--- config.mk ---
export PLATFORM = asap7
export DESIGN_NAME = datapath
export DESIGN_NICKNAME = d
export VERILOG_FILES = /design/src/rtl/datapath_pkg.sv /design/src/rtl/datapath_mod_counter.sv /design/src/rtl/datapath.sv
export SDC_FILE = /design/constraint.sdc
export NUM_CORES = 1
export LEC_CHECK = 0
export ABC_AREA = 1
export BUFFER_PORTS_ARGS = -buffer_cell BUFx3_ASAP7_75t_R
export CAP_MARGIN = 20
export CORE_AREA = 0.8 0.8 4.9 5.1
export CORNER = TC
export DETAILED_ROUTE_END_ITERATION = 10
export DIE_AREA = 0 0 5.7 5.9
export PLACE_DENSITY_LB_ADDON = 0.25
export RECOVER_POWER = 50
export SLEW_MARGIN = 20
export SYNTH_ARGS = -nofsm -noshare
export SYNTH_HDL_FRONTEND = slang
export SYNTH_SLANG_ARGS = --single-unit
--- constraint.sdc ---
# times in ps, capacitances in fF
create_clock -name clk -period 185 [get_ports clk]
set_input_delay 18.5 -clock clk [delete_from_list [all_inputs] [get_ports clk]]
set_output_delay 18.5 -clock clk [all_outputs]
set_load 5 [all_outputs]
--- src/rtl/datapath_pkg.sv ---
// Shared constants and types for the decade counter datapath.
package datapath_pkg;
  localparam int COUNT_W   = 4;
  localparam int COUNT_MOD = 10;
  localparam int COUNT_MAX = COUNT_MOD - 1;

  typedef logic [COUNT_W-1:0] count_t;
endpackage

--- src/rtl/datapath_mod_counter.sv ---
// Generic modulo-N up-counter with synchronous active-low clear.
import datapath_pkg::*;

module mod_counter #(
  parameter int MOD = COUNT_MOD,
  parameter int W   = COUNT_W
) (
  input  logic         i_clk,
  input  logic         i_clr_n,
  output logic [W-1:0] o_cnt
);
  localparam logic [W-1:0] LP_MAX = W'(MOD - 1);

  logic [W-1:0] r_cnt_q = '0;
  logic         w_wrap;

  // >= rather than == so a corrupted out-of-range value recovers to 0
  assign w_wrap = (r_cnt_q >= LP_MAX);

  always_ff @(posedge i_clk) begin
    if (!i_clr_n)    r_cnt_q <= '0;
    else if (w_wrap) r_cnt_q <= '0;
    else             r_cnt_q <= r_cnt_q + W'(1);
  end

  assign o_cnt = r_cnt_q;
endmodule

--- src/rtl/datapath.sv ---
// Decade counter datapath; DATAPATH_CHECK_EN compiles in simulation-only step checks.
import datapath_pkg::*;

module datapath #(
  parameter int MODULO = COUNT_MOD,
  parameter int WIDTH  = COUNT_W
) (
  input  logic             clk,
  input  logic             reset,
  output logic [WIDTH-1:0] count
);
  if (MODULO < 2 || MODULO > 16 || (2 ** WIDTH) < MODULO) begin : g_bad_cfg
    $error("datapath: illegal MODULO/WIDTH combination");
  end

  mod_counter #(
    .MOD (MODULO),
    .W   (WIDTH)
  ) u_cnt (
    .i_clk   (clk),
    .i_clr_n (reset),
    .o_cnt   (count)
  );

`ifdef DATAPATH_CHECK_EN
  localparam logic [WIDTH:0]   LP_MOD = (WIDTH+1)'(MODULO);
  localparam logic [WIDTH-1:0] LP_MAX = WIDTH'(MODULO - 1);

  logic [WIDTH-1:0] r_chk_prev = '0;
  logic             r_chk_rst  = 1'b0;
  logic             r_chk_vld  = 1'b0;

  always_ff @(posedge clk) begin
    r_chk_prev <= count;
    r_chk_rst  <= reset;
    r_chk_vld  <= 1'b1;
  end

  // count here is the result of the previous edge; r_chk_* hold what that edge saw
  always @(posedge clk) begin
    if ({1'b0, count} >= LP_MOD)
      $error("datapath: count %0d out of range", count);
    if (r_chk_vld && !r_chk_rst && count != '0)
      $error("datapath: count %0d not cleared by reset", count);
    if (r_chk_vld && r_chk_rst && r_chk_prev <= LP_MAX &&
        !((count == r_chk_prev + WIDTH'(1)) || (r_chk_prev == LP_MAX && count == '0)))
      $error("datapath: bad step %0d -> %0d", r_chk_prev, count);
  end
`endif
endmodule

==> impl_metrics.yaml, run 1 <==
worst_setup_path:
  worst-endpoint-required_ps: 167
  cp.arrival_ps: 156
  worstSetupEndpointType: "output pin"
  startpoint: "u_cnt.o_cnt[0]"
  crit_type: "flop to output pin"
  cp_max_fo: 5
  cp-start-kind: "flop"
  r2r-start: "u_cnt.o_cnt[1]"
finish:
  num_antenna_cells: 0
  fin_cells: 57
  fill_cells: 82
  seq_area_um2: 1.17
  largest_reg_flops: 4
  fin_nets: 31
  syn_to_final_growth_pct: 57.8
  multi_input_area_um2: 1.28
  layout-drive-gt1-share: 0.407
placed_design:
  dpl.hpwl_um: 32.2
  dp_slack_ps: 21.5
  portBuffers: 5
  gp_congestion: 0.458
  dp_cells: 54
logic_synthesis:
  syn_nets: 21
  yosys.cell_count.top_type: "NOR2x1"
  yosysTopAreaCell: "DFFHQNx1"
  synth_seq_cells: 4
  yosysUniqueCellTypes: 8
  synthCells: 19
  ys_warn_count: 1
  synth_ff_type: "DFFHQNx1"
  synth_area_um2: 2.62
  synth_area_leaders: "DFFHQNx1 44%, NOR2x1 17%, XOR2x2 12%"
  synth_area_per_cell_um2: 0.138
  ys_seq_area_frac: 0.444
  yosys-top-cells-count: "5 x NOR2x1, 4 x DFFHQNx1, 4 x INVx1, 2 x XOR2x2"
  synth_top_area_share: 0.444
  async_reset_ff_frac: 0
sta:
  relSlewSlack: 0.822
  rsz0062_at_grt: "no"
  setup_viol: 0
  period_minus_slack_ps: 175
  final.setup.tns_ps: 0
  period_share: 0.945
  hold_viol: 0
  skew_ps: 1.38
  setup_ws_ps: 10.2
  worstMarginPinSlew_ps: 57.0
  max_freq_mhz: 5720
  drv_slew: 0
die:
  start_util: 0.160
  rows: 15
  core_region_area_um2: 16.4
  die_w_um: 5.70
  ioPinCount: 6
  die_area_um2: 33.6
  die_height_um: 5.90
cts:
  clock-sinks: 4
  cts_resized: 0
  cts_max_path_buffers: 2
  clock_latency_ps: 34
  clk_pin_slew_ps: 10
  cts_setup_buffers: 0
  cts_buffers: 3
  htree_levels: 1
  cts_hold_buf: 0
  cts_tree: "done"
  cts_root_buf: "BUFx2"
global_route:
  overflow: 0
  grt_pass1_wl_um: 68
  grt_pass1_vias: 156
  grt_usage: 0.0181
  grt_max_degree: 6
  grtUsagem4: 0.0259
  grtUsagem3: 0.0237
  use_m2: 0.0376
  grt_busiest_layer: "M2"
drt:
  dr.pass1.iters: 1
  dr.first_iter.drc_count: 0
  ant_nets: 0
  routed-via-count: 160
  route.detailed.drc: 0
  drt_wl_total_um: 40
  post_drt_wl_per_cell_um: 0.702
  routed_via_density: 2.81
status:
  status: "completed"
power:
  power_uw: 70.1
  p_seq_frac: 0.443
  leakage_uw: 0.00295
  clkPwrFrac: 0.374
  intPower_uw: 50.8
  switching_share: 0.275
  ir_drop_mv: 3.03
  switching_power_uw: 19.3
  power.density_mw_per_mm2: 16900
  comb_power_share: 0.183
flow_run:
  drv_cap: 0
worst_hold_path:
  hold_class: "input pin to flop"
  worstHoldStart: "reset"
-- routing by layer --
layer	up-vias	routed length [um]
M1	72	-
M2	75	17
M3	11	15
M4	2	7
M5	0	0
M6	0	0
M7	-	0
-- final cells by class --
type                    instances  area share
clock buffers                   3      0.0528
inverters                       4      0.0423
multi-input cells              11       0.310
flip-flops and latches          4       0.282
well taps                      30       0.211
repair buffers                  5       0.102
-- worst paths after layout --
check / end / slack, ps / cells past startpoint
setup / recovery: count[0] / 10 / 2
hold / removal: u_cnt.o_cnt[2] / 8 / 3
setup reg to reg: u_cnt.o_cnt[3] / 27 / 3
hold reg to reg: u_cnt.o_cnt[3] / 82 / 2
-- logic make-up (layout without fill, tap and decap cells) --
group | count (synthesis) | in the layout | synth area share
AND/OR/NAND/NOR | 7 | 7 | 0.261
AO/OA/AOI/OAI | 1 | 1 | 0.0444
buffers and inverters | 4 | 12 | 0.0667
flip-flops | 4 | 4 | 0.444
XOR/XNOR | 3 | 3 | 0.183
-- worst max-delay path, stage by stage, from the launching register on --
cell and delay [ps]:
DFFHQNx1 71, INVx1 22, BUFx3 29
-- stage by stage --
step                      instance area (um2)   util  hold slack [ps]
after floorplan                          2.62      -             25.9
after global placement                   3.94  0.240             45.0
after detailed placement                 3.94  0.240             45.5
after CTS                                4.16  0.253             7.88
after global routing                     4.14  0.252             8.77
final                                    4.14  0.252             8.03
-- power by group through the flow --
stage               registers, uW  logic, uW  clock network (uW)
global route                 31.4       13.4                28.0
floorplan                    31.2       9.60                   0
detailed placement           31.7       12.9                   0
finish                       31.1       12.8                26.2
global placement             31.5       12.9                   0
CTS                          31.1       12.9                26.7
-- placed cells by master (no fill, tap or decap) --
master | netlist | final
BUFx3 | 0 | 4
AND3x1 | 1 | 1
XNOR2x2 | 1 | 1
XOR2x2 | 2 | 2
NOR3x1 | 1 | 1
BUFx2 | 0 | 4
INVx1 | 4 | 4
DFFHQNx1 | 4 | 4
NOR2x1 | 5 | 5
OAI21x1 | 1 | 1
Power figures use the tool's default switching activity.
==> inputs of run 2 (changes only) <==
- CORE_AREA: 0.8 0.8 4.9 5.1 -> 1.2 1.2 5.3 5.5
- DIE_AREA: 0 0 5.7 5.9 -> 0 0 6.5 6.7
==> run 2 against run 1 <==
Net effect:
- sequential share of layout area is the same
- final area is the same
- worst setup slack better by 1.8 ps
- clock power is essentially flat
- critical path depth unchanged
- routed wire length fell by 2.5%
- via count fell by 3.1%
- sequential power about the same
- sequential cell count unchanged
- first-iteration DRC count up 1
==> impl_metrics.yaml, run 2 (synthesis results as in run 1) <==
drt:
  route.detailed.drc: 0
  post_drt_wl_per_cell_um: 0.684
  ant_nets: 0
  dr.first_iter.drc_count: 1
  dr.pass1.iters: 2
  routed_via_density: 2.72
  drt_wl_total_um: 39
  routed-via-count: 155
power:
  leakage_uw: 0.00295
  switching_power_uw: 19.3
  ir_drop_mv: 2.57
  comb_power_share: 0.183
  clkPwrFrac: 0.375
  intPower_uw: 50.8
  power.density_mw_per_mm2: 16900
  p_seq_frac: 0.442
  switching_share: 0.275
worst_setup_path:
  worst-endpoint-required_ps: 167
  cp.arrival_ps: 154
  worstSetupEndpointType: "output pin"
  cp-start-kind: "flop"
  cp_max_fo: 5
  crit_type: "flop to output pin"
cts:
  cts_setup_buffers: 0
  clock_latency_ps: 34
  cts_root_buf: "BUFx2"
  cts_resized: 0
  cts_max_path_buffers: 2
  clock-sinks: 4
  htree_levels: 1
  clk_pin_slew_ps: 10
  cts_hold_buf: 0
  cts_buffers: 3
  cts_tree: "done"
sta:
  drv_slew: 0
  period_share: 0.935
  rsz0062_at_grt: "no"
  relSlewSlack: 0.825
  hold_viol: 0
  final.setup.tns_ps: 0
  fin_hold_ws_ps: 8.19
  period_minus_slack_ps: 173
  setup_viol: 0
  skew_ps: 1.05
  max_freq_mhz: 5780
  worstMarginPinSlew_ps: 56.1
finish:
  syn_to_final_growth_pct: 57.8
  largest_reg_flops: 4
  fin_nets: 31
  layout-drive-gt1-share: 0.407
  final_common_cell: "NOR2x1"
  layout_common_cells: "5 x NOR2x1, 4 x INVx1, 4 x BUFx2, 4 x BUFx3, 4 x DFFHQNx1"
  num_antenna_cells: 0
status:
  status: "completed"
placed_design:
  gp_congestion: 0.446
  dpl.hpwl_um: 30.5
  portBuffers: 5
die:
  ioPinCount: 6
  die_w_um: 6.50
  die_height_um: 6.70
  core_region_area_um2: 16.4
  rows: 15
  start_util: 0.160
  die_area_um2: 43.6
global_route:
  grt_max_degree: 6
  grt_usage: 0.0161
  overflow: 0
  grt_pass1_vias: 168
  grt_pass1_wl_um: 68
worst_hold_path:
  hold_class: "input pin to flop"
flow_run:
  drv_cap: 0
==> run 2: cell counts in the layout (fill, tap and decap cells not counted) <==
No cell type changed its count.
==> run 2: final timing paths <==
kind / startpoint / to / slack (ps) / cells after the start
min: reset / u_cnt.o_cnt[2] / 8 / 3
max reg2reg: u_cnt.o_cnt[1] / u_cnt.o_cnt[3] / 27 / 3
min reg2reg: u_cnt.o_cnt[3] / u_cnt.o_cnt[3] / 81 / 2
max: u_cnt.o_cnt[0] / count[0] / 12 / 2
==> run 2: critical path: stages, from the launching register on <==
cell and delay, ps:
DFFHQNx1 68, INVx1 24, BUFx3 28
==> run 2: stage by stage <==
| stage | total power [uW] | instances | utilization | worst slack [ps] | instance area, um2 |
|---|---|---|---|---|---|
| 2_1_floorplan | 40.8 | 19 | - | 30.7 | 2.62 |
| 3_3_place_gp | 44.5 | 54 | 0.240 | 23.7 | 3.94 |
| 3_5_place_dp | 44.5 | 54 | 0.240 | 23.6 | 3.94 |
| 4_1_cts | 71.1 | 57 | 0.253 | 10.3 | 4.16 |
| 5_1_grt | 73.2 | 57 | 0.252 | 4.05 | 4.14 |
| 6_report | 70.1 | 57 | 0.252 | 12.0 | 4.14 |
==> run 2: power groups by stage <==
stage               Clock [uW]  Combinational [uW]  Sequential, uW
finish                    26.2                12.8            31.0
global route              28.5                13.5            31.2
CTS                       27.2                13.0            31.0
detailed placement           0                12.9            31.5
global placement             0                13.0            31.5
floorplan                    0                9.60            31.2
==> run 2: area by class of cell <==
cell class / count / area [um2]
Sequential cell: 4 / 1.17
Tap cell: 30 / 0.875
Inverter: 4 / 0.175
Multi-Input combinational cell: 11 / 1.28
Fill cell: 89 / 12.3
Clock buffer: 3 / 0.219
Timing Repair Buffer: 5 / 0.423
==> run 2: layer usage <==
metal  up-vias  GRT usage  wire (um)
M1          72          -          -
M2          69     0.0298         19
M3          10     0.0130          9
M4           4     0.0204          7
M5           0     0.0216          3
M6           0          0          0
M7           -          0          0
==> inputs of run 3 (changes only) <==
- MAX_ROUTING_LAYER: unset -> M5
- SKIP_LAST_GASP: unset -> 1
==> run 3 against run 2 <==
Net effect:
- die area unchanged
- worst setup slack worse by 0.41 ps
- total power about the same
- sequential cell count unchanged
- hold slack worse by 0.46 ps
- global-route usage about the same
- clock skew about the same
- critical path depth unchanged
- combinational power about the same
==> impl_metrics.yaml, run 3 (synthesis results as in run 1) <==
die:
  die_w_um: 6.50
  rows: 15
  die_height_um: 6.70
  core_region_area_um2: 16.4
  start_util: 0.160
  die_area_um2: 43.6
  ioPinCount: 6
worst_hold_path:
  holdPathEnd: "u_cnt.o_cnt[2]"
  worstHoldStart: "reset"
  hold_class: "input pin to flop"
  hold_depth: 3
finish:
  final_common_cell: "NOR2x1"
  largest_reg_flops: 4
  fin_nets: 31
  syn_to_final_growth_pct: 57.8
  num_antenna_cells: 0
  layout_common_cells: "5 x NOR2x1, 4 x INVx1, 4 x BUFx2, 4 x BUFx3, 4 x DFFHQNx1"
  layout-drive-gt1-share: 0.407
worst_setup_path:
  r2r_end: "u_cnt.o_cnt[3]"
  worst-endpoint-required_ps: 167
  crit_type: "flop to output pin"
  r2r_setup_slack_ps: 30
  cp.arrival_ps: 155
  worstSetupEndpointType: "output pin"
  rr_worst_depth: 3
  cp_max_fo: 5
  cp-start-kind: "flop"
  r2r-start: "u_cnt.o_cnt[1]"
cts:
  clock_latency_ps: 34
  clock-sinks: 4
  cts_setup_buffers: 0
  cts_root_buf: "BUFx2"
  cts_hold_buf: 0
  cts_buffers: 3
  htree_levels: 1
  clk_pin_slew_ps: 10
  cts_max_path_buffers: 2
  cts_resized: 0
  cts_tree: "done"
placed_design:
  dpl.hpwl_um: 30.5
  gp_congestion: 0.439
  portBuffers: 5
drt:
  wl_m3_um: 10
  dr.first_iter.drc_count: 2
  top_layer: "M4"
  ant_nets: 0
  wl_m4_um: 7
  dr.pass1.iters: 2
  drt_wl_total_um: 37
  wl_m2_um: 19
  post_drt_wl_per_cell_um: 0.649
  routed-via-count: 157
  route.detailed.drc: 0
  routed_via_density: 2.75
sta:
  skew_ps: 1.05
  max_freq_mhz: 5770
  hold_viol: 0
  drv_slew: 0
  fin_hold_ws_ps: 7.73
  period_share: 0.937
  rsz0062_at_grt: "no"
  setup_viol: 0
  period_minus_slack_ps: 173
  relSlewSlack: 0.828
  worstMarginPinSlew_ps: 54.9
  final.setup.tns_ps: 0
power:
  ir_drop_mv: 3.15
  leakage_uw: 0.00295
  power.density_mw_per_mm2: 16900
global_route:
  overflow: 0
  grt_pass1_wl_um: 55
  grt_max_degree: 6
  grt_usage: 0.0163
  grt_pass1_vias: 164
status:
  status: "completed"
flow_run:
  drv_cap: 0
[run 3: cell counts in the layout (fill, tap and decap cells not counted)]
Identical to the previous run, type by type.
[run 3: worst max-delay path, stage by stage (launching register included)]
cell and delay, ps:
DFFHQNx1 68, INVx1 24, BUFx3 28
[run 3: how the worst max path moves through the flow]
stage,start,end,slack [ps],depth (start not counted)
after floorplan,u_cnt.o_cnt[1],u_cnt.o_cnt[3],31,3
after global placement,u_cnt.o_cnt[0],u_cnt.o_cnt[3],27,3
after detailed placement,u_cnt.o_cnt[1],u_cnt.o_cnt[3],25,3
after CTS,u_cnt.o_cnt[0],count[0],10,2
after global routing,u_cnt.o_cnt[0],count[0],5,2
final,u_cnt.o_cnt[0],count[0],12,2
[run 3: cell type report]
class | count | area, um2
clock buffer | 3 | 0.219
fill | 91 | 12.3
inverter | 4 | 0.175
multi-input combinational | 11 | 1.28
sequential | 4 | 1.17
tap | 30 | 0.875
timing repair buffer | 5 | 0.423
[run 3: metal layers]
| metal | vias up | global-route usage |
|---|---|---|
| M7 | - | - |
| M6 | 0 | - |
| M5 | 0 | 0 |
| M4 | 0 | 0.0262 |
| M3 | 14 | 0.0145 |
| M2 | 71 | 0.0230 |
| M1 | 72 | - |
[run 3: stage by stage]
stage	setup WS [ps]	area [um2]	power, uW	utilization	std cells
finish	11.6	4.14	70.1	0.252	57
global route	5.09	4.14	72.7	0.252	57
CTS	9.97	4.16	70.7	0.253	57
detailed placement	24.6	3.94	44.4	0.240	54
global placement	26.5	3.94	44.4	0.240	54
floorplan	30.7	2.62	40.8	-	19
[run 3: power breakdown]
| part | switching [uW] | leakage [uW] | internal (uW) | total (uW) |
|---|---|---|---|---|
| combinational | 6.47 | 0.00185 | 6.37 | 12.8 |
| sequential | 2.80 | 0.000896 | 28.1 | 30.9 |
| clock | 10.0 | 0.000205 | 16.3 | 26.3 |
